==> src/rtl/alu_seq_core.sv <==
// alu_seq_core: registered, width-parametrised ALU with valid/ready handshakes and a carry flag.
// Optional feature macro: ALU_SEQ_MUL_EN enables op 111 as an iterative unsigned shift-add
// multiply; when undefined, op 111 is a single-cycle PASS_A and busy is tied low.
// Ports:
//   clk, rst_n          clock (rising edge), synchronous active-low reset
//   in_valid/in_ready   request handshake; alu_op, inA, inB sampled on accept
//   out_valid/out_ready result handshake; alu_out, SKZ_cmp, carry held while stalled
//   busy                multi-cycle multiply in progress
module alu_seq_core #(
  parameter int WIDTH   = 8,
  parameter int MUL_CYC = WIDTH
) (
  input  logic             clk,
  input  logic             rst_n,
  input  logic             in_valid,
  output logic             in_ready,
  input  logic [2:0]       alu_op,
  input  logic [WIDTH-1:0] inA,
  input  logic [WIDTH-1:0] inB,
  output logic             out_valid,
  input  logic             out_ready,
  output logic [WIDTH-1:0] alu_out,
  output logic             SKZ_cmp,
  output logic             carry,
  output logic             busy
);
  if (MUL_CYC != WIDTH || WIDTH < 4) begin : g_bad_cfg
    $error("alu_seq_core: MUL_CYC must equal WIDTH and WIDTH must be at least 4");
  end
  logic           acc, ld, slot_free;
  logic [WIDTH:0] sum, res_n, ld_val;
  // The result register can take a new value when empty or being drained this edge.
  assign slot_free = !out_valid || out_ready;
  assign acc       = in_valid && in_ready;
  assign sum       = {1'b0, inA} + {1'b0, inB};
  // Single-cycle result as {carry, value}; op 111 falls through to PASS_A.
  always_comb begin
    case (alu_op)
      3'b010:  res_n = sum;
      3'b011:  res_n = {1'b0, inA & inB};
      3'b100:  res_n = {1'b0, inA ^ inB};
      3'b101:  res_n = {1'b0, inB};
      default: res_n = {1'b0, inA};
    endcase
  end
`ifdef ALU_SEQ_MUL_EN
  localparam int CW = $clog2(MUL_CYC);
  typedef enum logic [1:0] {IDLE, MUL_RUN, MUL_DONE} state_t;
  state_t               state, state_n;
  logic                 is_mul;
  logic [CW-1:0]        cnt;
  logic [2*WIDTH-1:0]   mcand, prod;
  logic [WIDTH-1:0]     mplier;
  assign is_mul   = alu_op == 3'b111;
  assign in_ready = state == IDLE && slot_free;
  always_ff @(posedge clk) state <= !rst_n ? IDLE : state_n;
  always_comb begin
    state_n = state;
    case (state)
      IDLE:     if (acc && is_mul) state_n = MUL_RUN;
      MUL_RUN:  if (cnt == CW'(MUL_CYC - 1)) state_n = MUL_DONE;
      MUL_DONE: if (slot_free) state_n = IDLE;
      default:  state_n = IDLE;
    endcase
  end
  always_comb begin
    busy   = state != IDLE;
    ld     = (acc && !is_mul) || (state == MUL_DONE && slot_free);
    ld_val = state == MUL_DONE ? {|prod[2*WIDTH-1:WIDTH], prod[WIDTH-1:0]} : res_n;
  end
  // Operands are captured at accept so the inputs are free to change while iterating;
  // an abort by reset is handled by the state register alone.
  always_ff @(posedge clk) begin
    if (acc && is_mul) begin
      mcand  <= {{WIDTH{1'b0}}, inA};
      mplier <= inB;
      prod   <= '0;
      cnt    <= '0;
    end else if (state == MUL_RUN) begin
      prod   <= mplier[0] ? prod + mcand : prod;
      mcand  <= mcand << 1;
      mplier <= mplier >> 1;
      cnt    <= cnt + 1'b1;
    end
  end
`else
  assign in_ready = slot_free;
  always_comb begin
    busy   = 1'b0;
    ld     = acc;
    ld_val = res_n;
  end
`endif
  // A load wins over a drain, so a simultaneous drain and accept keeps out_valid high.
  always_ff @(posedge clk) begin
    if (!rst_n) begin
      out_valid <= 1'b0;
      alu_out   <= '0;
      SKZ_cmp   <= 1'b0;
      carry     <= 1'b0;
    end else if (ld) begin
      out_valid <= 1'b1;
      alu_out   <= ld_val[WIDTH-1:0];
      SKZ_cmp   <= ld_val[WIDTH-1:0] == '0;
      carry     <= ld_val[WIDTH];
    end else if (out_ready) begin
      out_valid <= 1'b0;
    end
  end
endmodule

==> config.mk <==
export PLATFORM = ihp-sg13g2
export DESIGN_NAME = alu_seq_core
export DESIGN_NICKNAME = d
export VERILOG_FILES = /design/src/rtl/alu_seq_core.sv
export SDC_FILE = /design/constraint.sdc
export NUM_CORES = 1
export LEC_CHECK = 0
export BUFFER_PORTS_ARGS = -buffer_cell sg13g2_buf_2
export CAP_MARGIN = 10
export CORE_AREA = 18 18 106 109
export CTS_CLUSTER_DIAMETER = 30
export DETAILED_ROUTE_END_ITERATION = 10
export DIE_AREA = 0 0 124 127
export HOLD_SLACK_MARGIN = 0.08
export SYNTH_ARGS = -nofsm -noshare
export SYNTH_HDL_FRONTEND = slang
export SYNTH_SLANG_ARGS = --single-unit
==> constraint.sdc <==
create_clock -name clk -period 3.3 [get_ports clk]
set_input_delay 0.66 -clock clk [delete_from_list [all_inputs] [get_ports clk]]
set_output_delay 0.66 -clock clk [all_outputs]
set_load 0.1 [all_outputs]
==> key figures, run 1 <==
Power
  – Maximum vdd drop: 0.001587 V
  – PnR Total Power: 391.2 µW
  – Areal power density over the cells: 148.4 mW/mm²
  – Leakage power: 318.6 nW

CTS
  – Post-CTS Setup Bufs: 0
  – CTS resizes: 0
  – CTS tree: built
  – Worst-skew pair later-pin latency: 0.17 ns
  – Clock Root Buffer: buf_4
  – Clk slew on worst S/H paths: 0.05 ns
  – Clk sinks: 11
  – Clock buffer depth: 2
  – Hold_buf cts: 0
  – Htree depth: 1
  – Number of buffers created by CTS: 3

Route
  – Pre-antenna DRT Iters: 4
  – Total wire length: 5156 µm
  – Vias: 1443
  – # DRC: 0
  – Final ANT Viol Nets: 0
  – Initial drt markers: 118
  – Via-per-instance ratio: 5.988
  – Drt wl/cell: 21.39 µm

Worst hold path
  – Worst Hold Launch: alu_out[3]
  – Hold Path Depth: 2
  – Worst hold path type: reg -> reg
  – Hold Crit Endpoint: alu_out[3]

Finish
  – Fin cells: 241
  – Area grow syn2layout: 16.89%
  – Share of cells above drive strength 1: 0.1784
  – Fillers: 516
  – Final instance area: 0.002636 mm²
  – Ant diodes: 0
  – NumNets Final: 265

Synthesis
  – Post-synth top area share: 0.2390
  – Simple-gate share of the synthesized area: 0.3074
  – Largest family of logic cells by synthesized area: compound AO/OA/AOI/OAI gates
  – Mapped Area: 0.002255 mm²
  – Multiplexer share of the synthesized area: 0.01609
  – Yosys top cell by area: dfrbpq_1
  – Sequential area share after synthesis: 0.2390
  – Most used DFF post-synth: dfrbpq_1
  – XOR/XNOR share of the synthesized area: 0.03218
  – Post-synthesis compound-gate area fraction: 0.3121
  – Synth top area cells: dfrbpq_1 (24%), o21ai_1 (11%), nor2_1 (8.7%), a21oi_1 (7.2%), nor3_1 (5.6%)
  – Syn avg cell area: 11.63 µm²
  – Flops & latches, synth: 11
  – Cells after synthesis: 194
  – Post-synth cell types: 32
  – Yosys Warn Count: 1

Global route
  – GR Overflow Total: 0
  – Largest net degree at the start of global routing: 9
  – Initial antenna violation count: 0
  – First-pass GRT wire length: 8100 µm
  – Vias in the first global route: 1372
  – Total track usage: 0.04371

Timing
  – Tcrit/Tclk final: 0.6318
  – Slew Limit Fails: 0
  – Fin. Hold Viols: 0
  – Worst-Margin Slew: 0.2560 ns
  – Setup Viol. Count Final: 0
  – FMAX: 479.7 MHz
  – Max-fanout violation count: 0
  – Final Critical Period: 2.085 ns
  – Max transition margin: 0.8979
  – Unrepaired setup endpoints after global routing: no
  – Setup tns final: 0 ns
  – Post-Route Skew: 0.001015 ns

Setup path
  – Critical Path Fanout Max: 8
  – CP arrival: 2.14 ns
  – Crit. End Element: flop
  – Critical path type: in -> reg
  – FF-to-FF End: SKZ_cmp
  – Crit path launch type: input pin
  – Worst reg2reg path depth: 8
  – Worst R2R Setup Slack: 1.83 ns
  – Startpoint of the worst register-to-register path: out_valid
  – Worst path required time: 3.36 ns

Die
  – Placement Rows: 23
  – IO Count: 36
  – CORE AREA: 0.007595 mm²
  – DIE AREA: 0.01575 mm²
  – Die height: 127 µm
  – Starting Density: 0.2969
  – N_taps: 0
  – Die X-Extent: 124 µm

Job
  – Max-cap violations: 0

Placed design
  – Placed Instance Area: 0.002587 mm²
  – HPWL Detailed: 4276 µm
  – I/O Buffers: 34
  – Placed cell count: 237
  – Routability cong.: 0.4857

Status
  – Outcome: finished clean
power by group:
group | internal, mW | switching [mW]
registers | 0.190 | 0.00254
clock network | 0.0344 | 0.0317
logic | 0.0401 | 0.0920
cells by family after synthesis:
logic type	count (synthesis)
AND/OR/NAND/NOR	81
flip-flops	11
AO/OA/AOI/OAI	68
buffers and inverters	25
other	2
XOR/XNOR	5
multiplexers	2
stage by stage:
step	utilization	worst slack (ns)	hold slack (ns)
after CTS	0.3471	1.233	0.3077
after detailed placement	0.3407	1.048	0.2946
after global placement	0.3407	1.072	0.2899
final	0.3471	1.215	0.3004
after global routing	0.3471	1.072	0.3316
after floorplan	-	1.326	0.5464
critical path: stages:
cell and delay (ns):
buf_2 0.09, buf_1 0.16, nand2b_2 0.13, buf_1 0.17
nor2_1 0.09, a22oi_1 0.10, o21ai_1 0.07, a221oi_1 0.20
nand4_1 0.17, nor4_1 0.17, a21o_1 0.14
cell usage after synthesis, types with 4 or more instances:
library cell,n
o21ai_1,28
nor2_1,27
a21oi_1,18
inv_1,15
nor3_1,14
nand2_1,13
dfrbpq_1,11
a221oi_1,7
a21o_1,6
a22oi_1,6
nand3_1,6
and2_1,4
buf_1,4
nor4_1,4
cell type report:
type                            instances  area [µm²]  area share
Clock buffer                            3       43.55     0.01652
Clock inverter                          1       5.443    0.002065
Inverter                               15       81.65     0.03097
Multi-Input combinational cell        156        1506      0.5712
Sequential cell                        11       538.9      0.2044
Tie cell                               12       87.09     0.03304
Timing Repair Buffer                   43       373.8      0.1418
cell usage in the layout, fill, tap and decap left out, types with 6 or more instances in the layout:
cell      count
a21o_1        6
a21oi_1      18
a221oi_1      7
a22oi_1       6
buf_1         9
buf_2        34
dfrbpq_1     11
inv_1        16
nand2_1      13
nand3_1       6
nor2_1       27
nor3_1       14
o21ai_1      28
tiehi        11
worst max-delay path by stage:
| stage | startpoint | end | slack, ns | cells past startpoint |
|---|---|---|---|---|
| after global routing | alu_op[2] | SKZ_cmp | 1.07 | 11 |
| final | alu_op[2] | SKZ_cmp | 1.22 | 11 |
| after global placement | inB[1] | SKZ_cmp | 1.07 | 10 |
| after floorplan | out_ready | SKZ_cmp | 1.33 | 8 |
| after detailed placement | inB[1] | SKZ_cmp | 1.05 | 10 |
| after CTS | inB[1] | SKZ_cmp | 1.23 | 10 |
registers in the layout, summed over array words and instances, names as in the netlist:
register,count
SKZ_cmp,1
alu_out,8
out_valid,1
carry,1
routing by layer:
layer	global-route usage	up-vias	wire length, µm
Metal3	0.06847	27	2210
Metal1	-	778	-
Metal4	0	0	112
Metal5	0	-	0
Metal2	0.1125	638	2832
No activity file was read; power rests on OpenSTA's default activity.
==> inputs of run 2 (changes only) <==
ABC_AREA = 1   (was unset)
CORE_AREA = 18 18 97 100   (was 18 18 106 109)
DIE_AREA = 0 0 115 118   (was 0 0 124 127)
clock period = 2.2 ns   (was 3.3 ns; I/O delays follow)
==> key figures, run 2 <==
Status
  – Outcome: finished clean (unchanged)

CTS
  – Worst-skew pair later-pin latency: 0.17 ns (about the same)
  – Number of buffers created by CTS: 3 (unchanged)
  – Hold_buf cts: 0 (unchanged)
  – Post-CTS Setup Bufs: 0 (unchanged)
  – Clk sinks: 11 (unchanged)
  – Clk slew on worst S/H paths: 0.04 ns (was 0.05 ns)
  – CTS tree: built (unchanged)
  – CTS resizes: 0 (unchanged)
  – Clock Root Buffer: buf_4 (unchanged)
  – Clock buffer depth: 2 (unchanged)
  – Htree depth: 1 (unchanged)

Route
  – Initial drt markers: 68 (was 118)
  – Pre-antenna DRT Iters: 4 (unchanged)
  – Vias: 1020 (was 1443)
  – Final ANT Viol Nets: 0 (unchanged)
  – Drt wl/cell: 19.18 µm (was 21.39 µm)
  – # DRC: 0 (unchanged)
  – Total wire length: 3836 µm (was 5156 µm)
  – Via-per-instance ratio: 5.100 (was 5.988)

Finish
  – Fillers: 452 (was 516)
  – Max reg flops: 8 (unchanged)
  – Area grow syn2layout: 23.75% (was 16.89%)
  – Utilization after layout: 0.3586 (was 0.3471)
  – Biggest register: alu_out (unchanged)
  – Share of cells above drive strength 1: 0.2900 (was 0.1784)
  – Ant diodes: 0 (unchanged)
  – Most frequent cells in the layout: buf_2 (34), nand2_1 (22), inv_1 (19), o21ai_1 (17), a21oi_1 (14) (was buf_2 (34), o21ai_1 (28), nor2_1 (27), a21oi_1 (18), inv_1 (16))
  – Final instance area: 0.002241 mm² (was 0.002636 mm²)
  – NumNets Final: 224 (was 265)
  – Leading cell type in the layout, fill and taps excluded: buf_2 (unchanged)

Global route
  – GR Overflow Total: 0 (unchanged)
  – Initial antenna violation count: 0 (unchanged)
  – Largest net degree at the start of global routing: 9 (unchanged)
  – First-pass GRT wire length: 6156 µm (was 8100 µm)
  – Total track usage: 0.03960 (was 0.04371)
  – Vias in the first global route: 1116 (was 1372)

Timing
  – Setup tns final: 0 ns (unchanged)
  – Final Worst Setup Slack: 0.6087 ns (was 1.215 ns)
  – Hold WS: 0.3070 ns (was 0.3004 ns)
  – Max-fanout violation count: 0 (unchanged)
  – Max transition margin: 0.8466 (was 0.8979)
  – Final Critical Period: 1.591 ns
  – Unrepaired setup endpoints after global routing: no (unchanged)
  – Tcrit/Tclk final: 0.7233
  – Fin. Hold Viols: 0 (unchanged)
  – Worst-Margin Slew: 0.3846 ns (was 0.2560 ns)
  – Setup Viol. Count Final: 0 (unchanged)
  – FMAX: 628.4 MHz
  – Slew Limit Fails: 0 (unchanged)
  – Post-Route Skew: 0.0002238 ns (was 0.001015 ns)

Synthesis
  – Sequential area share after synthesis: 0.2976 (was 0.2390)
  – Cells after synthesis: 152 (was 194)
  – Post-synth cell types: 26 (was 32)
  – Yosys top cell by area: dfrbpq_1 (unchanged)
  – Post-synth top area share: 0.2976 (was 0.2390)
  – Yosys Warn Count: 1 (unchanged)
  – Most common cell in the netlist: nand2_1 (was o21ai_1)
  – Flops & latches, synth: 11 (unchanged)
  – Synth top cells by count: nand2_1 (22), inv_1 (18), o21ai_1 (17), a21oi_1 (14), nand2_2 (12) (was o21ai_1 (28), nor2_1 (27), a21oi_1 (18), inv_1 (15), nor3_1 (14))
  – Syn avg cell area: 11.91 µm² (was 11.63 µm²)
  – Synth top area cells: dfrbpq_1 (30%), nand2_1 (8.8%), o21ai_1 (8.5%), nand2_2 (7.2%), a21oi_1 (7.0%) (was dfrbpq_1 (24%), o21ai_1 (11%), nor2_1 (8.7%), a21oi_1 (7.2%), nor3_1 (5.6%))
  – Mapped Area: 0.001811 mm² (was 0.002255 mm²)
  – Most used DFF post-synth: dfrbpq_1 (unchanged)

Placed design
  – Placed Instance Area: 0.002192 mm² (was 0.002587 mm²)
  – Routability cong.: 0.4882 (was 0.4857)
  – HPWL Detailed: 3304 µm (was 4276 µm)
  – Pre-CTS setup slack: 0.4299 ns (was 1.048 ns)
  – I/O Buffers: 34 (unchanged)

Setup path
  – Worst path required time: 2.25 ns (was 3.36 ns)
  – Crit. End Element: flop (unchanged)
  – Crit path launch type: input pin (unchanged)
  – CP arrival: 1.64 ns (was 2.14 ns)
  – Critical path type: in -> reg (unchanged)
  – Critical Path Fanout Max: 8 (unchanged)
  – Worst R2R Setup Slack: 0.95 ns (was 1.83 ns)

Die
  – Placement Rows: 21 (was 23)
  – Die X-Extent: 115 µm (was 124 µm)
  – N_taps: 0 (unchanged)
  – Starting Density: 0.2898 (was 0.2969)
  – CORE AREA: 0.006249 mm² (was 0.007595 mm²)
  – Die height: 118 µm (was 127 µm)
  – IO Count: 36 (unchanged)
  – DIE AREA: 0.01357 mm² (was 0.01575 mm²)

Worst hold path
  – Worst hold path type: reg -> reg (unchanged)

Job
  – Max-cap violations: 0 (unchanged)

Power
  – Leakage power: 252.9 nW (was 318.6 nW)
  – Maximum vdd drop: 0.001262 V (was 0.001587 V)
  – Areal power density over the cells: 254.1 mW/mm² (was 148.4 mW/mm²)
## run 2: cell types whose count changed in the layout (fill, tap and decap cells not counted), moves of 3 or more
cell      previous run  this run
nor3_1              14         1
a21o_1               6         0
inv_1               16        19
buf_1                9         3
nand2_2              0        12
nand2_1             13        22
or2_1                3         0
a221oi_1             7         2
o21ai_1             28        17
a21oi_1             18        14
nor2_1              27         8
nor4_1               4         0
## run 2: final cells by class
| class | instances | area [µm²] | area share |
|---|---|---|---|
| multi-input cells | 116 | 1123 | 0.5012 |
| flip-flops and latches | 11 | 538.9 | 0.2405 |
| repair buffers | 37 | 330.2 | 0.1474 |
| inverters | 20 | 112.5 | 0.05020 |
| tie cells | 12 | 87.09 | 0.03887 |
| clock buffers | 3 | 43.55 | 0.01943 |
| clock inverters | 1 | 5.443 | 0.002429 |
## run 2: critical path, stage by stage
cell and delay (ns):
buf_2 0.08, xnor2_1 0.32, inv_2 0.08, nand2b_1 0.05, nand2_1 0.06, a21oi_2 0.08, nand3b_1 0.09, nor2_1 0.07
nand2_1 0.05, nand2b_2 0.10, nor2_2 0.05, nand3_1 0.08, a21oi_1 0.07
## run 2: where the power goes
| group | switching [mW] | internal, mW | total (mW) |
|---|---|---|---|
| clock | 0.0427 | 0.0515 | 0.0944 |
| combinational | 0.129 | 0.0539 | 0.183 |
| sequential | 0.00470 | 0.288 | 0.292 |
## run 2: metrics by stage
stage,cells,total power [mW]
floorplan,162,0.4308
global placement,196,0.4778
detailed placement,196,0.4795
CTS,200,0.5743
global route,200,0.6002
finish,200,0.5695
## run 2: routing by layer
metal,track usage,up-vias,wire length [µm]
Metal1,-,599,-
Metal2,0.09292,407,1992
Metal3,0.06762,14,1785
Metal4,0,0,58
Metal5,0,-,0
## run 2: cells by family (layout without fill, tap and decap cells)
logic type             count (synthesis)  in the layout  share of synthesized area
buffers and inverters                 23             61                    0.07416
flip-flops                            11             11                     0.2976
other                                  2             12                   0.008017
AND/OR/NAND/NOR                       68             68                     0.3407
XOR/XNOR                               7              7                    0.05612
AO/OA/AOI/OAI                         41             41                     0.2233
## run 2: path summary, 6_finish.rpt
| check | depth (start not counted) | end | start |
|---|---|---|---|
| worst max-delay path | 13 | SKZ_cmp | alu_op[1] |
| worst min-delay path | 2 | SKZ_cmp | SKZ_cmp |
| worst max register to register | 11 | SKZ_cmp | out_valid |
| worst min register to register | 2 | SKZ_cmp | SKZ_cmp |
==> inputs of run 3 (changes only) <==
ABC_AREA = 0   (was 1)
CORE_AREA = 18 18 106 109   (was 18 18 97 100)
DIE_AREA = 0 0 124 127   (was 0 0 115 118)
clock period = 1.4 ns   (was 2.2 ns; I/O delays follow)
==> key figures, run 3 (synthesis results as in run 1) <==
Timing
  – Final Critical Period: 1.513 ns
  – Unrepaired setup endpoints after global routing: yes (was no)
  – Post-Route Skew: 0.001449 ns (was 0.0002238 ns)
  – Fin. Hold Viols: 0 (unchanged)
  – Slew Limit Fails: 0 (unchanged)
  – Setup Viol. Count Final: 4 (was 0)
  – FMAX: 661.1 MHz
  – Setup tns final: -0.2755 ns (was 0 ns)
  – Max-fanout violation count: 0 (unchanged)
  – Final Worst Setup Slack: -0.1127 ns (was 0.6087 ns)
  – Tcrit/Tclk final: 1.081
  – Worst-Margin Slew: 0.2561 ns (was 0.3846 ns)
  – Max transition margin: 0.8979 (was 0.8466)

CTS
  – Number of buffers created by CTS: 3 (unchanged)
  – Worst-skew pair later-pin latency: 0.17 ns (about the same)
  – Clk sinks: 11 (unchanged)
  – CTS tree: built (unchanged)
  – Hold_buf cts: 0 (unchanged)
  – Clk slew on worst S/H paths: 0.04 ns (about the same)
  – Clock buffer depth: 2 (unchanged)
  – Htree depth: 1 (unchanged)
  – Clock Root Buffer: buf_4 (unchanged)

Die
  – Starting Density: 0.2969 (was 0.2898)
  – Placement Rows: 23 (was 21)
  – Die height: 127 µm (was 118 µm)
  – IO Count: 36 (unchanged)
  – Die X-Extent: 124 µm (was 115 µm)
  – N_taps: 0 (unchanged)
  – CORE AREA: 0.007595 mm² (was 0.006249 mm²)
  – DIE AREA: 0.01575 mm² (was 0.01357 mm²)

Placed design
  – I/O Buffers: 34 (unchanged)
  – Routability cong.: 0.4801 (was 0.4882)
  – HPWL Detailed: 4748 µm (was 3304 µm)
  – Placed Instance Area: 0.003061 mm² (was 0.002192 mm²)
  – Pre-CTS setup slack: -0.3181 ns (was 0.4299 ns)
  – Placed cell count: 296 (was 196)

Finish
  – Leading cell type in the layout, fill and taps excluded: buf_1 (was buf_2)
  – Final instance area: 0.003241 mm² (was 0.002241 mm²)
  – Share of cells above drive strength 1: 0.2112 (was 0.2900)
  – Most frequent cells in the layout: buf_1 (60), buf_2 (41), o21ai_1 (28), nor2_1 (23), a21oi_1 (17) (was buf_2 (34), nand2_1 (22), inv_1 (19), o21ai_1 (17), a21oi_1 (14))
  – Max reg flops: 8 (unchanged)
  – NumNets Final: 327 (was 224)
  – Area grow syn2layout: 43.68% (was 23.75%)
  – Biggest register: alu_out (unchanged)
  – Ant diodes: 0 (unchanged)
  – Fin cells: 303 (was 200)

Power
  – Areal power density over the cells: 304.6 mW/mm² (was 254.1 mW/mm²)
  – Maximum vdd drop: 0.002158 V (was 0.001262 V)
  – Leakage power: 280.8 nW (was 252.9 nW)
  – PnR Total Power: 986.9 µW (was 569.5 µW)

Status
  – Failing checks: setup timing
  – Outcome: finished with violations (was finished clean)

Global route
  – GR Layer Usage Metal2: 0.1360 (was 0.09292)
  – Metal3 usage: 0.07516 (was 0.06762)
  – Global route hottest layer: Metal2 (unchanged)
  – GR Layer Usage Metal4: 0 (unchanged)
  – First-pass GRT wire length: 9439 µm (was 6156 µm)
  – GR Overflow Total: 0 (unchanged)
  – Initial antenna violation count: 0 (unchanged)
  – Largest net degree at the start of global routing: 9 (unchanged)
  – Vias in the first global route: 1636 (was 1116)
  – Total track usage: 0.05063 (was 0.03960)

Route
  – Final ANT Viol Nets: 0 (unchanged)
  – Pre-antenna DRT Iters: 4 (unchanged)
  – Drt wl/cell: 18.57 µm (was 19.18 µm)
  – # DRC: 0 (unchanged)
  – Initial drt markers: 114 (was 68)
  – Via-per-instance ratio: 5.416 (was 5.100)
  – Vias: 1641 (was 1020)
  – Total wire length: 5626 µm (was 3836 µm)

Setup path
  – FF-to-FF End: SKZ_cmp (unchanged)
  – Worst R2R Setup Slack: 0.26 ns (was 0.95 ns)
  – Worst path required time: 1.46 ns (was 2.25 ns)
  – Worst reg2reg path depth: 8 (was 11)
  – Critical path type: in -> reg (unchanged)
  – Critical Path Fanout Max: 4 (was 8)
  – CP arrival: 1.57 ns (was 1.64 ns)
  – Crit path launch type: input pin (unchanged)
  – Crit. End Element: flop (unchanged)
  – Startpoint of the worst register-to-register path: out_valid (unchanged)
  – Worst Setup SP: inB[0] (was alu_op[1])
  – Critical path endpoint: SKZ_cmp (unchanged)

Worst hold path
  – Hold Path Depth: 3 (was 2)
  – Worst Hold Launch: in_valid (was SKZ_cmp)
  – Worst hold path type: in -> reg (was reg -> reg)

Job
  – Max-cap violations: 0 (unchanged)
==> run 3: changes by cell type in the layout (fill, tap and decap cells not counted), sizes merged, moves of 8 or more <==
cell,change
a21o,+8
nand2,-21
nor3,+12
nor2,+17
buf,+68
o21ai,+11
==> run 3: critical path: stages <==
cell	delay, ns
buf_16	0.05
a21o_1	0.11
a21o_2	0.12
buf_1	0.08
a21oi_2	0.08
buf_2	0.10
o21ai_1	0.09
o21ai_1	0.06
a22oi_1	0.12
nand4_1	0.18
nor4_2	0.17
a21o_1	0.13
==> run 3: layer usage <==
| metal | up-vias | wire length, µm |
|---|---|---|
| Metal2 | 716 | 3141 |
| Metal5 | - | 0 |
| Metal3 | 20 | 2389 |
| Metal4 | 0 | 96 |
| Metal1 | 905 | - |
==> run 3: cell type report <==
type / count / area [µm²]
Clock inverter: 1 / 5.443
Multi-Input combinational cell: 156 / 1559
Sequential cell: 11 / 540.7
Clock buffer: 3 / 43.55
Timing Repair Buffer: 105 / 923.5
Fill cell: 521 / 4355
Inverter: 15 / 81.65
Tie cell: 12 / 87.09
==> run 3: what timing repair did <==
item	in CTS	in global routing
pin swaps	9	9
setup buffers	2	4
setup endpoints to repair	4	6
hold endpoints to repair	0	0
resized for setup	9	3
==> run 3: per-stage QoR <==
| stage | util | hold WS (ns) |
|---|---|---|
| 2_1_floorplan | - | 0.3671 |
| 3_3_place_gp | 0.4030 | 0.2915 |
| 3_5_place_dp | 0.4030 | 0.2911 |
| 4_1_cts | 0.4245 | 0.2848 |
| 5_1_grt | 0.4267 | 0.2954 |
| 6_report | 0.4267 | 0.2904 |
==> run 3: worst min-delay path by stage <==
stage                     slack, ns         end
after floorplan                0.37  alu_out[1]
after global placement         0.29  alu_out[3]
after detailed placement       0.29  alu_out[3]
after CTS                      0.28   out_valid
after global routing           0.30   out_valid
final                          0.29   out_valid
==> run 3: power breakdown <==
group | total [mW] | internal [mW] | switching, mW
Combinational | 0.380 | 0.143 | 0.237
Sequential | 0.455 | 0.449 | 0.00603
Clock | 0.152 | 0.0810 | 0.0710
